===== src/rtl/tx_fifo_rd_drain.sv =====
// tx_fifo_rd_drain: read-side drain stage of the TX packet data FIFO.
// Pops words from FIFO storage (one cycle read latency) into a 2-entry skid
// buffer and presents them on a valid/ready stream to the MAC. A packet starts
// when a complete packet is committed or enough words are buffered. An
// inter-packet gap is forced after every EOP word.
module tx_fifo_rd_drain #(
    parameter int DATA_W       = 64,
    parameter int ADDR_W       = 5,
    parameter int START_THRESH = 8,
    parameter int IPG_CYCLES   = 3
) (
    input  logic              clk,
    input  logic              rst,
    input  logic [ADDR_W:0]   i_wr_ptr,
    input  logic              i_pkt_commit,
    output logic              o_mem_rd_en,
    output logic [ADDR_W-1:0] o_mem_rd_addr,
    input  logic [DATA_W:0]   i_mem_rd_data,
    output logic [ADDR_W:0]   o_rd_ptr,
    output logic              o_out_valid,
    output logic [DATA_W-1:0] o_out_data,
    output logic              o_out_last,
    input  logic              i_out_ready,
    output logic              o_busy,
    output logic              o_underrun,
    output logic [15:0]       o_underrun_cnt
);

    localparam logic [ADDR_W:0] PTR_ZERO   = {(ADDR_W+1){1'b0}};
    localparam logic [ADDR_W:0] PTR_ONE    = {{ADDR_W{1'b0}}, 1'b1};
    localparam logic [ADDR_W:0] THRESH     = (ADDR_W+1)'(START_THRESH);
    localparam logic [7:0]      IPG_LAST   = 8'(IPG_CYCLES - 1);

    typedef enum logic [1:0] {
        ST_IDLE   = 2'd0,
        ST_STREAM = 2'd1,
        ST_IPG    = 2'd2
    } state_t;

    state_t            r_state;
    logic [ADDR_W:0]   r_rd_ptr;
    logic [DATA_W:0]   r_skid [2];
    logic [1:0]        r_skid_cnt;
    logic              r_inflight;
    logic              r_eop_fetched;
    logic              r_sent;
    logic [ADDR_W:0]   r_pending;
    logic [7:0]        r_ipg_cnt;
    logic              r_underrun;
    logic [15:0]       r_underrun_cnt;

    logic [ADDR_W:0]   w_occ;
    logic              w_xfer;
    logic              w_xfer_last;
    logic              w_ret_eop;
    logic [2:0]        w_slots;
    logic              w_rd_en;
    logic              w_underrun;

    // Occupancy uses the wrap bit so that full and empty are distinguishable.
    assign w_occ       = i_wr_ptr - r_rd_ptr;
    assign w_xfer      = (r_skid_cnt != 2'd0) & i_out_ready;
    assign w_xfer_last = w_xfer & r_skid[0][DATA_W];
    // EOP arriving from storage stops prefetch in the very cycle it returns,
    // so nothing beyond the packet end is ever read.
    assign w_ret_eop   = r_inflight & i_mem_rd_data[DATA_W];
    // Words held or owed after this cycle's pop; a pop frees a slot for a
    // same-cycle issue, which is what sustains one word per cycle.
    assign w_slots     = {1'b0, r_skid_cnt} + {2'b00, r_inflight} - {2'b00, w_xfer};
    assign w_rd_en     = ~rst & (r_state == ST_STREAM) & (w_occ != PTR_ZERO)
                         & ~r_eop_fetched & ~w_ret_eop & (w_slots < 3'd2);
    // Starvation only counts once a word of the packet has gone out; r_sent
    // is cleared on each event so one dry spell is reported once.
    assign w_underrun  = (r_state == ST_STREAM) & i_out_ready & (r_skid_cnt == 2'd0)
                         & ~r_inflight & (w_occ == PTR_ZERO) & r_sent;

    assign o_mem_rd_en    = w_rd_en;
    assign o_mem_rd_addr  = r_rd_ptr[ADDR_W-1:0];
    assign o_rd_ptr       = r_rd_ptr;
    assign o_out_valid    = (r_skid_cnt != 2'd0);
    assign o_out_data     = r_skid[0][DATA_W-1:0];
    assign o_out_last     = (r_skid_cnt != 2'd0) & r_skid[0][DATA_W];
    assign o_busy         = (r_state != ST_IDLE);
    assign o_underrun     = r_underrun;
    assign o_underrun_cnt = r_underrun_cnt;

    // Read pointer advance and one-deep in-flight tracking of storage reads.
    always_ff @(posedge clk) begin
        if (rst) begin
            r_rd_ptr   <= PTR_ZERO;
            r_inflight <= 1'b0;
        end else begin
            r_inflight <= w_rd_en;
            if (w_rd_en) begin
                r_rd_ptr <= r_rd_ptr + PTR_ONE;
            end
        end
    end

    // Two-entry skid buffer: returned words push in, stream transfers pop the head.
    always_ff @(posedge clk) begin
        if (rst) begin
            r_skid_cnt <= 2'd0;
            r_skid[0]  <= {(DATA_W+1){1'b0}};
            r_skid[1]  <= {(DATA_W+1){1'b0}};
        end else begin
            case ({r_inflight, w_xfer})
                2'b10: begin
                    if (r_skid_cnt == 2'd0) begin
                        r_skid[0] <= i_mem_rd_data;
                    end else begin
                        r_skid[1] <= i_mem_rd_data;
                    end
                    r_skid_cnt <= r_skid_cnt + 2'd1;
                end
                2'b01: begin
                    r_skid[0]  <= r_skid[1];
                    r_skid_cnt <= r_skid_cnt - 2'd1;
                end
                2'b11: begin
                    if (r_skid_cnt == 2'd2) begin
                        r_skid[0] <= r_skid[1];
                        r_skid[1] <= i_mem_rd_data;
                    end else begin
                        r_skid[0] <= i_mem_rd_data;
                    end
                end
                default: begin
                end
            endcase
        end
    end

    // Count of committed packets not yet fully sent; never drops below zero.
    always_ff @(posedge clk) begin
        if (rst) begin
            r_pending <= PTR_ZERO;
        end else begin
            case ({i_pkt_commit, w_xfer_last})
                2'b10: r_pending <= r_pending + PTR_ONE;
                2'b01: begin
                    if (r_pending != PTR_ZERO) begin
                        r_pending <= r_pending - PTR_ONE;
                    end
                end
                default: begin
                end
            endcase
        end
    end

    // Packet sequencing: wait for a start condition, stream to EOP, hold the gap.
    always_ff @(posedge clk) begin
        if (rst) begin
            r_state       <= ST_IDLE;
            r_ipg_cnt     <= 8'd0;
            r_eop_fetched <= 1'b0;
            r_sent        <= 1'b0;
        end else begin
            case (r_state)
                ST_IDLE: begin
                    r_eop_fetched <= 1'b0;
                    r_sent        <= 1'b0;
                    if ((r_pending != PTR_ZERO) || (w_occ >= THRESH)) begin
                        r_state <= ST_STREAM;
                    end
                end
                ST_STREAM: begin
                    if (w_ret_eop) begin
                        r_eop_fetched <= 1'b1;
                    end
                    if (w_xfer_last) begin
                        r_eop_fetched <= 1'b0;
                        r_sent        <= 1'b0;
                        r_ipg_cnt     <= 8'd0;
                        if (IPG_CYCLES == 0) begin
                            r_state <= ST_IDLE;
                        end else begin
                            r_state <= ST_IPG;
                        end
                    end else if (w_underrun) begin
                        r_sent <= 1'b0;
                    end else if (w_xfer) begin
                        r_sent <= 1'b1;
                    end
                end
                ST_IPG: begin
                    if (r_ipg_cnt == IPG_LAST) begin
                        r_state <= ST_IDLE;
                    end else begin
                        r_ipg_cnt <= r_ipg_cnt + 8'd1;
                    end
                end
                default: begin
                    r_state <= ST_IDLE;
                end
            endcase
        end
    end

    // Underrun pulse and its saturating event counter.
    always_ff @(posedge clk) begin
        if (rst) begin
            r_underrun     <= 1'b0;
            r_underrun_cnt <= 16'd0;
        end else begin
            r_underrun <= w_underrun;
            if (w_underrun && (r_underrun_cnt != 16'hFFFF)) begin
                r_underrun_cnt <= r_underrun_cnt + 16'd1;
            end
        end
    end

endmodule


===== config.mk =====
export PLATFORM = asap7
export DESIGN_NAME = tx_fifo_rd_drain
export DESIGN_NICKNAME = d
export VERILOG_FILES = /design/src/rtl/tx_fifo_rd_drain.sv
export SDC_FILE = /design/constraint.sdc
export NUM_CORES = 1
export LEC_CHECK = 0
export BUFFER_PORTS_ARGS = -buffer_cell BUFx2_ASAP7_75t_R
export CORE_MARGIN = 1
export CORE_UTILIZATION = 35
export CORNER = BC
export CTS_BUF_LIST = BUFx16f_ASAP7_75t_R
export CTS_CLUSTER_SIZE = 12
export DETAILED_ROUTE_END_ITERATION = 12
export HOLD_SLACK_MARGIN = 15.0
export SYNTH_ARGS = -nofsm -noshare
export SYNTH_HDL_FRONTEND = slang
export SYNTH_SLANG_ARGS = --single-unit

===== constraint.sdc =====
# times in ps, capacitances in fF
create_clock -name clk -period 1523 [get_ports clk]
set_clock_uncertainty 20 [all_clocks]
set_input_delay 456.9 -clock clk [delete_from_list [all_inputs] [get_ports clk]]
set_output_delay 456.9 -clock clk [all_outputs]
set_load 2 [all_outputs]

==> Implementation_results.wiki, run 1 <==
{| class="wikitable"
! Metric !! Value
|-
| Total clock sinks || 174
|-
| Syn nets || approximately 1000
|-
| Routed wire per std cell || 1.92 um
|-
| DRC violation count after routing || 0
|-
| Clock Path Buffers || 2
|-
| Slowest library cell on the worst path || FAx1
|-
| Post-synthesis async set-or-reset flop share || 0%
|-
| Largest voltage drop on the vdd net || roughly 1400 uV
|-
| Yosys warnings || 1
|-
| Floorplan core area || 332 um2
|-
| CTS tree || built
|-
| Kind of path behind the tightest hold check || reg -> reg
|-
| Result of the run || complete, no violations
|-
| Path length in cells of the critical path || 11
|-
| Cts-stage hold buffer count || 0
|-
| Filler-free cell count of the finished design || 1155
|-
| DIE AREA || 418 um2
|-
| Inserted Clock Buffers || 17
|-
| Clock root cell || BUFx16f
|-
| Placed Cells || 1123
|-
| Placer Congestion || 0.528
|-
| Count of distinct cell types in the synthesized netlist || 42
|-
| Vias after detailed routing || 7542
|-
| Die Height || 20.4 um
|-
| Layout cell share with drive strength beyond 1 || 27.5%
|-
| Maximum cell stage delay along the critical path || ~50 ps
|-
| Number of inserted diodes || 0
|-
| Clock latency at the later pin of the worst-skew pair || 50 ps
|-
| Critical Path Source Type || input port
|-
| Detail-routed via count per cell || 6.53
|-
| Setup Fix Bufs, Post-CTS || 0
|-
| Post-synthesis register bit count || 174
|-
| Highest-count cells in the layout ignoring fill and taps || 180 x INVx1, 174 x DFFHQNx1, 170 x BUFx2
|-
| Number of endpoints failing setup at the final stage || 0
|-
| Cell family with the largest share of critical-path delay || compound AO/OA/AOI/OAI gates
|-
| Required arrival time at the worst endpoint || 1046 ps
|-
| Min Clock Period, post-route || about 1200 ps
|-
| NumNets Final || 1087
|-
| M3 Usage GRT || a little under an eighth
|-
| Worst rel slew slack || between 40% and 50%
|-
| Layout-stage area growth over the synthesis result || 12.3%
|-
| Fraction of M2 tracks used by global routing || between 15 and 20%
|-
| Routing layer with the top usage in global route || M2
|-
| Critical-path cell list || BUFx2, OA211x2, OR3x1, FAx1, INVx1, OR3x1, AOI221x1, AND2x4, AO21x1, INVx2, BUFx2
|-
| Maximum frequency from static timing analysis || 839 MHz
|-
| Overall power consumption || 0.409 mW
|-
| Global-route usage over all layers || 6.53%
|-
| Starting density of the core || 35.8%
|-
| Clock edge transition at the registers on the reported setup and hold paths || 13 ps
|-
| M4 capacity usage during global routing || under 10%
|-
| Total routed wirelength || 2.21 mm
|-
| Crit path buffers/inverters || 4
|-
| Remaining antenna violation count || 0
|-
| Mean Syn Cell Area || 0.126 um2
|-
| Worst Tran Pin Value || 175 ps
|-
| Setup repair after global routing missed its margin || false
|-
| Critical path peak fanout || 8
|-
| DRC marker count from the first detailed-route iteration || 105
|-
| Number of instances resized during post-cts repair || 0
|-
| DIE WIDTH || 20.4 um
|-
| 1st-pass router iterations || 4
|-
| Worst Reg-to-Reg Cells || 6
|-
| Proportion of netlist area held by the largest area contributor || 42.7%
|-
| Gate count after technology mapping || around 940
|-
| Maximum level of the CTS H-tree || 4
|-
| Setup TNS after final layout || 0 ps
|-
| Number of core rows || 67
|-
| Detailed placer's ending HPWL || 1.47 mm
|-
| Dominant cell type by area after synthesis || DFFHQNx1
|-
| Final hold violation count || 0
|-
| Setup CP Type || in -> out
|-
| Sequential-to-total area share from yosys stat || a little over two fifths
|-
| Number of maximum-capacitance constraint violations || 0
|-
| Top flip-flop cell by instance count after synthesis || DFFHQNx1
|-
| Number of cells on the worst hold path || 1
|-
| Power density normalized to cell area || roughly 3100 nW/um2
|-
| Part of the cycle the worst path needs || between 70% and 80%
|-
| Leading post-synthesis cells by cell area || DFFHQNx1 43%, AO22x1 14%, BUFx2 7.3%
|-
| Post-synthesis instance area || 119 um2
|-
| Crit path capture type || output port
|-
| Most common cell after layout, fill and taps aside || INVx1
|-
| Crit path DAT || 715 ps
|-
| Port Buffers || between 150 and 200
|-
| Final max-slew violation count || 0
|-
| Via count of the first global-routing pass || 7135
|-
| I/O pins || around 170
|-
| Largest net degree at the start of global routing || 68
|-
| GRT overflow || 0
|-
| First-pass GRT wire length || about 3.5 mm
|-
| Leakage || 81.4 nW
|}
-- where the power goes --
group          internal, mW  switching (mW)  leakage (nW)
clock network         0.108          0.0815          6.59
logic                0.0155          0.0204          46.2
registers             0.180         0.00342          28.6
total                 0.304           0.105          81.4
-- flip-flops by register name, indices dropped and copies added, names as in the netlist --
signal and count:
r_skid_cnt 2, o_underrun_cnt 16, o_underrun 1, r_eop_fetched 1, r_ipg_cnt 8, r_inflight 1, r_skid 130, r_state 2
r_sent 1, r_pending 6, o_rd_ptr 6
-- kinds of logic (layout without fill, tap and decap cells) --
kind of cell,count (synthesis),after routing,share of synthesized area [%]
AO/OA/AOI/OAI,252,252,24.5
adder cells (fa/ha/maj),4,4,0.686
buffers and inverters,307,386,14.8
AND/OR/NAND/NOR,185,185,14.6
XOR/XNOR,20,20,2.73
flip-flops,174,174,42.7
-- routing by layer --
layer | wire length [um] | up-vias | share of wire (%)
M7 | 0 | - | 0
M6 | 0 | 0 | 0
M5 | 100 | 0 | 4.5
M4 | 216 | 93 | 9.8
M3 | 938 | 354 | 42
M2 | 958 | 3955 | 43
M1 | - | 3140 | -
-- through the flow --
stage	utilization [%]	hold WS, ps	area (um2)	setup slack (ps)
final	40.2	18.9	134	331
after global routing	40.2	20.1	134	322
after CTS	40.2	18.6	134	330
after detailed placement	37.9	18.4	126	331
after global placement	37.9	18.5	126	333
after floorplan	-	16.8	119	378
-- final timing paths --
| path | start | to | slack (ps) |
|---|---|---|---|
| max | i_wr_ptr[1] | o_mem_rd_en | 331 |
| min | o_underrun_cnt[7] | o_underrun_cnt[7] | 19 |
| max reg2reg | r_skid_cnt[0] | r_skid[0][53] | 1158 |
| min reg2reg | o_underrun_cnt[7] | o_underrun_cnt[7] | 19 |
-- Yosys cell counts, types with 3 or more instances --
master    instances
BUFx2           119
XOR2x2            7
NOR2x1           74
OR4x1             7
DFFHQNx1        174
OA21x2            5
XNOR2x1           3
AO21x1           82
XNOR2x2          10
BUFx6f            4
AOI21x1          10
OR5x1             5
NAND2x1          18
AND2x2           20
AO22x1          131
OR2x2             8
AND3x1           19
OR3x1            13
AND5x1            3
OA211x2           8
INVx1           180
FAx1              4
AND4x2            3
OAI21x1           9
AND2x4            3
-- layout make-up --
class	count	area (um2)
repair buffers	173	12.7
well taps	134	3.91
multi-input cells	461	50.6
fillers	1592	199
clock inverters	15	2.22
clock buffers	17	5.45
flip-flops and latches	174	50.7
inverters	181	7.93
No activity file was read; power rests on OpenSTA's default activity.
==> run 2, diff against run 1 <==
- clock period: 1523 -> 1102 ps (I/O delays scaled with it)
==> run 2 against run 1 <==
Compared with the run above: final area down 0.27%; global-route usage about the same; first-iteration DRC count up 62%; sequential share of layout area up 0.10 points; via count up 0.28%; wire length about the same; cell count about the same; combinational power up 39%; clock power up 43%; highest routed layer unchanged.
==> Implementation_results.wiki, run 2 (same netlist as run 1, synthesis figures left out) <==
{| class="wikitable"
! Metric !! Value
|-
| Total clock sinks || 174 (unchanged)
|-
| Largest voltage drop on the vdd net || 1780 uV (+30%)
|-
| Clock edge transition at the registers on the reported setup and hold paths || 11 ps (-3 ps)
|-
| GRT overflow || 0 (unchanged)
|-
| Min Clock Period, post-route || 940 ps
|-
| Number of instances resized during post-cts repair || 0 (unchanged)
|-
| Detail-routed via count per cell || 6.55 (+0.37%)
|-
| Endpoint of the lowest-slack register-to-register path || r_skid[0][52]
|-
| Clock root cell || BUFx16f
|-
| Starting density of the core || 35.8% (unchanged)
|-
| Floorplan core area || 332 um2 (unchanged)
|-
| Global-route usage over all layers || 6.51% (-0.023 points)
|-
| Worst rel slew slack || 27.8% (-17 points)
|-
| Crit path DAT || 589 ps (-126 ps)
|-
| Number of maximum-capacitance constraint violations || 0 (unchanged)
|-
| Flip-flop count of the largest register, all copies and words added || 130 (unchanged)
|-
| Number of core rows || 67 (unchanged)
|-
| DIE WIDTH || 20.4 um (unchanged)
|-
| Part of the cycle the worst path needs || 85.3%
|-
| Detailed placer's ending HPWL || 1.47 mm (about the same)
|-
| Via count of the first global-routing pass || 7093 (-0.59%)
|-
| Leakage || 81.8 nW (+0.41%)
|-
| Inserted Clock Buffers || 17 (unchanged)
|-
| Number of cells on the worst hold path || 1 (unchanged)
|-
| Routed wire per std cell || 1.92 um (about the same)
|-
| Die Height || 20.4 um (unchanged)
|-
| Most frequent CP cell || BUFx2
|-
| Clock Path Buffers || 2 (unchanged)
|-
| Port Buffers || 170 (unchanged)
|-
| Layout cell share with drive strength beyond 1 || 27.4% (-0.17 points)
|-
| Maximum cell stage delay along the critical path || 51 ps (about the same)
|-
| Final hold slack || 18.8 ps (-0.124 ps)
|-
| Number of inserted diodes || 0 (unchanged)
|-
| R2r startpoint || r_skid_cnt[0]
|-
| Final max-slew violation count || 0 (unchanged)
|-
| Worst Tran Pin Value || 231 ps (+55.6 ps)
|-
| Remaining antenna violation count || 0 (unchanged)
|-
| Placer Congestion || 0.526 (-0.38%)
|-
| Crit path buffers/inverters || 3 (-1)
|-
| Critical-path cell list || BUFx2, OA211x2, OR3x1, FAx1, NAND3x1, AOI221x1, AND2x4, AO21x1, INVx2, BUFx2
|-
| Number of endpoints failing setup at the final stage || 0 (unchanged)
|-
| Filler Cells Inserted || 1640 (+3.0%)
|-
| 1st-pass router iterations || 4 (unchanged)
|-
| Setup Fix Bufs, Post-CTS || 0 (unchanged)
|-
| Worst min-delay path startpoint || o_underrun_cnt[7]
|-
| Reg with most FFs || r_skid
|-
| Slowest library cell on the worst path || FAx1
|-
| Setup TNS after final layout || 0 ps (unchanged)
|-
| Final hold violation count || 0 (unchanged)
|-
| Setup repair after global routing missed its margin || false
|-
| I/O pins || 171 (unchanged)
|-
| Clock latency at the later pin of the worst-skew pair || 49 ps (about the same)
|-
| Reg-to-reg slack, setup || 721 ps (-437 ps)
|-
| DIE AREA || 418 um2 (unchanged)
|-
| NumNets Final || 1087 (unchanged)
|-
| Setup CP Type || in -> out
|-
| CTS tree || built
|-
| Highest-count cells in the layout ignoring fill and taps || 181 x INVx1, 174 x DFFHQNx1, 170 x BUFx2
|-
| Kind of path behind the tightest hold check || reg -> reg
|-
| Power density normalized to cell area || 4320 nW/um2 (+41%)
|-
| Result of the run || complete, no violations
|-
| Most common cell after layout, fill and taps aside || INVx1
|-
| Maximum frequency from static timing analysis || between 1000 and 1500 MHz
|-
| Cts-stage hold buffer count || 0 (unchanged)
|-
| Cell family with the largest share of critical-path delay || compound AO/OA/AOI/OAI gates
|-
| Maximum level of the CTS H-tree || 4 (unchanged)
|-
| Critical Path Source Type || input port
|-
| Critical path peak fanout || 8 (unchanged)
|-
| Vias after detailed routing || 7563 (+0.28%)
|-
| Min-Delay Endpoint || o_underrun_cnt[7]
|-
| Crit path capture type || output port
|-
| Layout-stage area growth over the synthesis result || 12.0%
|-
| Total routed wirelength || 2.21 mm (about the same)
|-
| First-pass GRT wire length || 3.48 mm (-0.37%)
|-
| Largest net degree at the start of global routing || 83 (+22%)
|-
| Worst Reg-to-Reg Cells || 6 (unchanged)
|-
| DRC violation count after routing || 0 (unchanged)
|-
| Required arrival time at the worst endpoint || 751 ps (-295 ps)
|-
| DRC marker count from the first detailed-route iteration || 170 (+62%)
|}
run 2: layer usage:
layer	share of wire (%)	up-vias	wire, um	global-route usage, %
M6	0	0	0	0
M5	5.0	0	110	2.53
M7	0	-	0	0
M3	42	347	927	11.4
M2	44	3971	984	15.4
M1	-	3139	-	-
M4	8.6	106	191	2.82
run 2: how the worst max path moves through the flow:
stage,start,cells after the start,end
after floorplan,i_wr_ptr[1],11,o_mem_rd_en
after global placement,i_wr_ptr[1],11,o_mem_rd_en
after detailed placement,i_wr_ptr[1],10,o_mem_rd_en
after CTS,i_wr_ptr[1],10,o_mem_rd_en
after global routing,i_wr_ptr[1],10,o_mem_rd_en
final,i_wr_ptr[1],10,o_mem_rd_en
run 2: stage by stage:
stage | cells | total power [mW] | setup slack [ps] | area [um2] | utilization [%]
2_1_floorplan | 942 | 0.302 | 210 | 119 | -
3_3_place_gp | 1123 | 0.311 | 165 | 126 | 37.9
3_5_place_dp | 1123 | 0.311 | 163 | 126 | 37.9
4_1_cts | 1154 | 0.580 | 163 | 133 | 40.1
5_1_grt | 1154 | 0.590 | 151 | 133 | 40.1
6_report | 1154 | 0.575 | 162 | 133 | 40.1
run 2: cell type report:
cell class / count / area [um2] / share of cell area, %
Clock inverter: 12 / 1.21 / 0.909
Tap cell: 134 / 3.91 / 2.93
Inverter: 181 / 7.93 / 5.96
Timing Repair Buffer: 173 / 12.7 / 9.50
Multi-Input combinational cell: 461 / 50.6 / 38.0
Clock buffer: 19 / 6.09 / 4.58
Sequential cell: 174 / 50.7 / 38.1
run 2: power by group:
part	leakage (nW)	internal, mW	switching (mW)
sequential	28.6	0.249	0.00471
combinational	46.2	0.0215	0.0282
clock	6.93	0.163	0.109
==> run 3, diff against run 2 <==
- CELL_PAD_IN_SITES_DETAIL_PLACEMENT: not set -> 0
- CELL_PAD_IN_SITES_GLOBAL_PLACEMENT: not set -> 1
- PLACE_DENSITY_LB_ADDON: not set -> 0.1
==> run 3 against run 2 <==
Compared with the run above: total power barely moved; critical path depth rose by 1; global-route usage rose by 0.46 points; wire length rose by 6.8%.
==> Implementation_results.wiki, run 3 (same netlist as run 1, synthesis figures left out) <==
{| class="wikitable"
! Metric !! Value
|-
| GRT overflow || 0 (unchanged)
|-
| Cts-stage hold buffer count || 0 (unchanged)
|-
| Setup Fix Bufs, Post-CTS || 0 (unchanged)
|-
| Number of endpoints failing setup at the final stage || 0 (unchanged)
|-
| Setup CP Type || in -> out
|-
| Number of instances resized during post-cts repair || 0 (unchanged)
|-
| Flop pwr share || 44.1% (about the same)
|-
| Clock latency at the later pin of the worst-skew pair || 50 ps (about the same)
|-
| Power density normalized to cell area || 4330 nW/um2 (+0.15%)
|-
| Filler-free cell count of the finished design || 1155 (+0.087%)
|-
| DIE AREA || 418 um2 (unchanged)
|-
| Total clock sinks || 174 (unchanged)
|-
| Most common cell after layout, fill and taps aside || INVx1
|-
| Worst rel slew slack || 21.7% (-6.1 points)
|-
| Clock Path Buffers || 2 (unchanged)
|-
| 1st-pass router iterations || 4 (unchanged)
|-
| First-pass GRT wire length || 3.68 mm (+5.7%)
|-
| Maximum frequency from static timing analysis || 1070 MHz (+0.41%)
|-
| NumNets Final || 1087 (unchanged)
|-
| Starting density of the core || 35.8% (unchanged)
|-
| Routed wire per std cell || 2.05 um (+6.7%)
|-
| Detailed placer's ending HPWL || 1.53 mm (+4.4%)
|-
| Critical Path Source Type || input port
|-
| Largest voltage drop on the vdd net || 1780 uV (-0.18%)
|-
| Critical path peak fanout || 8 (unchanged)
|-
| Layout-stage area growth over the synthesis result || 11.8%
|-
| Floorplan core area || 332 um2 (unchanged)
|-
| Via count of the first global-routing pass || 7344 (+3.5%)
|-
| Final hold violation count || 0 (unchanged)
|-
| DIE WIDTH || 20.4 um (unchanged)
|-
| Placed Cells || 1123 (unchanged)
|-
| Required arrival time at the worst endpoint || 751 ps (about the same)
|-
| Part of the cycle the worst path needs || 84.9% (-0.35 points)
|-
| Total routed wirelength || 2.36 mm (+6.8%)
|-
| Vias after detailed routing || 7601 (+0.50%)
|-
| Setup TNS after final layout || 0 ps (unchanged)
|-
| Final max-slew violation count || 0 (unchanged)
|-
| Combinational share of power || 8.7% (about the same)
|-
| Crit path capture type || output port
|-
| Final hold slack || 18.6 ps (-0.148 ps)
|-
| I/O pins || 171 (unchanged)
|-
| Pint || 0.434 mW (about the same)
|-
| Inserted Clock Buffers || 17 (unchanged)
|-
| Switching component of the power || 0.142 mW (about the same)
|-
| CTS tree || built
|-
| Number of maximum-capacitance constraint violations || 0 (unchanged)
|-
| Combined area of the multi-input logic cells || 50.6 um2 (unchanged)
|-
| Largest net degree at the start of global routing || 78 (-6.0%)
|-
| Clock network fraction of design power || 47.3% (about the same)
|-
| Detail-routed via count per cell || 6.58 (+0.42%)
|-
| Setup repair after global routing missed its margin || false
|-
| Die Height || 20.4 um (unchanged)
|-
| Register Area || 50.7 um2 (unchanged)
|-
| Global-route usage over all layers || 6.97% (+0.46 points)
|-
| Clock edge transition at the registers on the reported setup and hold paths || 10 ps (about the same)
|-
| Reg with most FFs || r_skid
|-
| Clock root cell || BUFx16f
|-
| Leakage || 81.8 nW (about the same)
|-
| Flip-flop count of the largest register, all copies and words added || 130 (unchanged)
|-
| Number of inserted diodes || 0 (unchanged)
|-
| Number of core rows || 67 (unchanged)
|-
| Crit path DAT || 585 ps (-4 ps)
|-
| Placer Congestion || 0.523 (-0.46%)
|-
| Highest-count cells in the layout ignoring fill and taps || 180 x INVx1, 174 x DFFHQNx1, 170 x BUFx2
|-
| Sw frac || 24.6% (about the same)
|-
| Result of the run || complete, no violations
|-
| DRC violation count after routing || 0 (unchanged)
|-
| Port Buffers || 170 (unchanged)
|-
| DRC marker count from the first detailed-route iteration || 154 (-9.4%)
|-
| Min Clock Period, post-route || 936 ps (-3.87 ps)
|-
| Layout cell share with drive strength beyond 1 || 27.5% (+0.17 points)
|-
| Maximum level of the CTS H-tree || 4 (unchanged)
|-
| Worst Tran Pin Value || 251 ps (+19.6 ps)
|-
| Filler Cells Inserted || 1712 (+4.4%)
|-
| Kind of path behind the tightest hold check || reg -> reg
|-
| Remaining antenna violation count || 0 (unchanged)
|}
run 3: changes by cell type in the layout (fill, tap and decap cells not counted):
| cell | before | now |
|---|---|---|
| CKINVDCx5p33 | 1 | 0 |
| INVx1 | 181 | 180 |
| INVx2 | 4 | 6 |
| INVx3 | 2 | 3 |
| INVx5 | 4 | 3 |
| INVx6 | 1 | 2 |
run 3: cell type report:
cell class,count,area share (%)
repair buffers,173,9.52
multi-input cells,461,38.1
clock buffers,19,4.58
well taps,134,2.94
inverters,181,5.96
flip-flops and latches,174,38.1
clock inverters,13,0.789
run 3: critical path, cell delays in order:
cell and delay [ps]:
BUFx2 13, OA211x2 25, OR3x1 31, FAx1 49
INVx1 10, OR3x1 25, AOI221x1 18, AND2x4 20
AO21x1 34, INVx2 9, BUFx2 17
run 3: power by group through the flow:
stage	Sequential, mW	Combinational [mW]	Clock (mW)
2_1_floorplan	0.259	0.0424	0
3_5_place_dp	0.260	0.0506	0
5_1_grt	0.254	0.0530	0.284
3_3_place_gp	0.260	0.0507	0
6_report	0.253	0.0500	0.272
4_1_cts	0.254	0.0507	0.277
run 3: path summary, 6_finish.rpt:
kind	startpoint	to	slack [ps]	cells after the start
hold reg to reg	r_ipg_cnt[4]	r_ipg_cnt[4]	19	1
setup / recovery	i_wr_ptr[1]	o_mem_rd_en	166	11
hold / removal	r_ipg_cnt[4]	r_ipg_cnt[4]	19	1
setup reg to reg	r_skid_cnt[0]	r_skid[0][36]	726	6
run 3: layer usage:
metal | global-route usage [%] | wire (um) | up-vias | share of wire (%)
M1 | - | - | 3140 | -
M2 | 16.1 | 1050 | 4075 | 44
M3 | 12.6 | 1020 | 278 | 43
M4 | 2.59 | 162 | 108 | 6.9
M5 | 3.06 | 137 | 0 | 5.8
M6 | 0 | 0 | 0 | 0
M7 | 0 | 0 | - | 0
run 3: stage by stage:
step           total power, mW  cell area [um2]  setup slack (ps)  utilization (%)
2_1_floorplan            0.302              119               210                -
4_1_cts                  0.581              133               164             40.0
3_3_place_gp             0.311              126               166             37.9
5_1_grt                  0.590              133               153             40.0
6_report                 0.575              133               166             40.0
3_5_place_dp             0.311              126               164             37.9
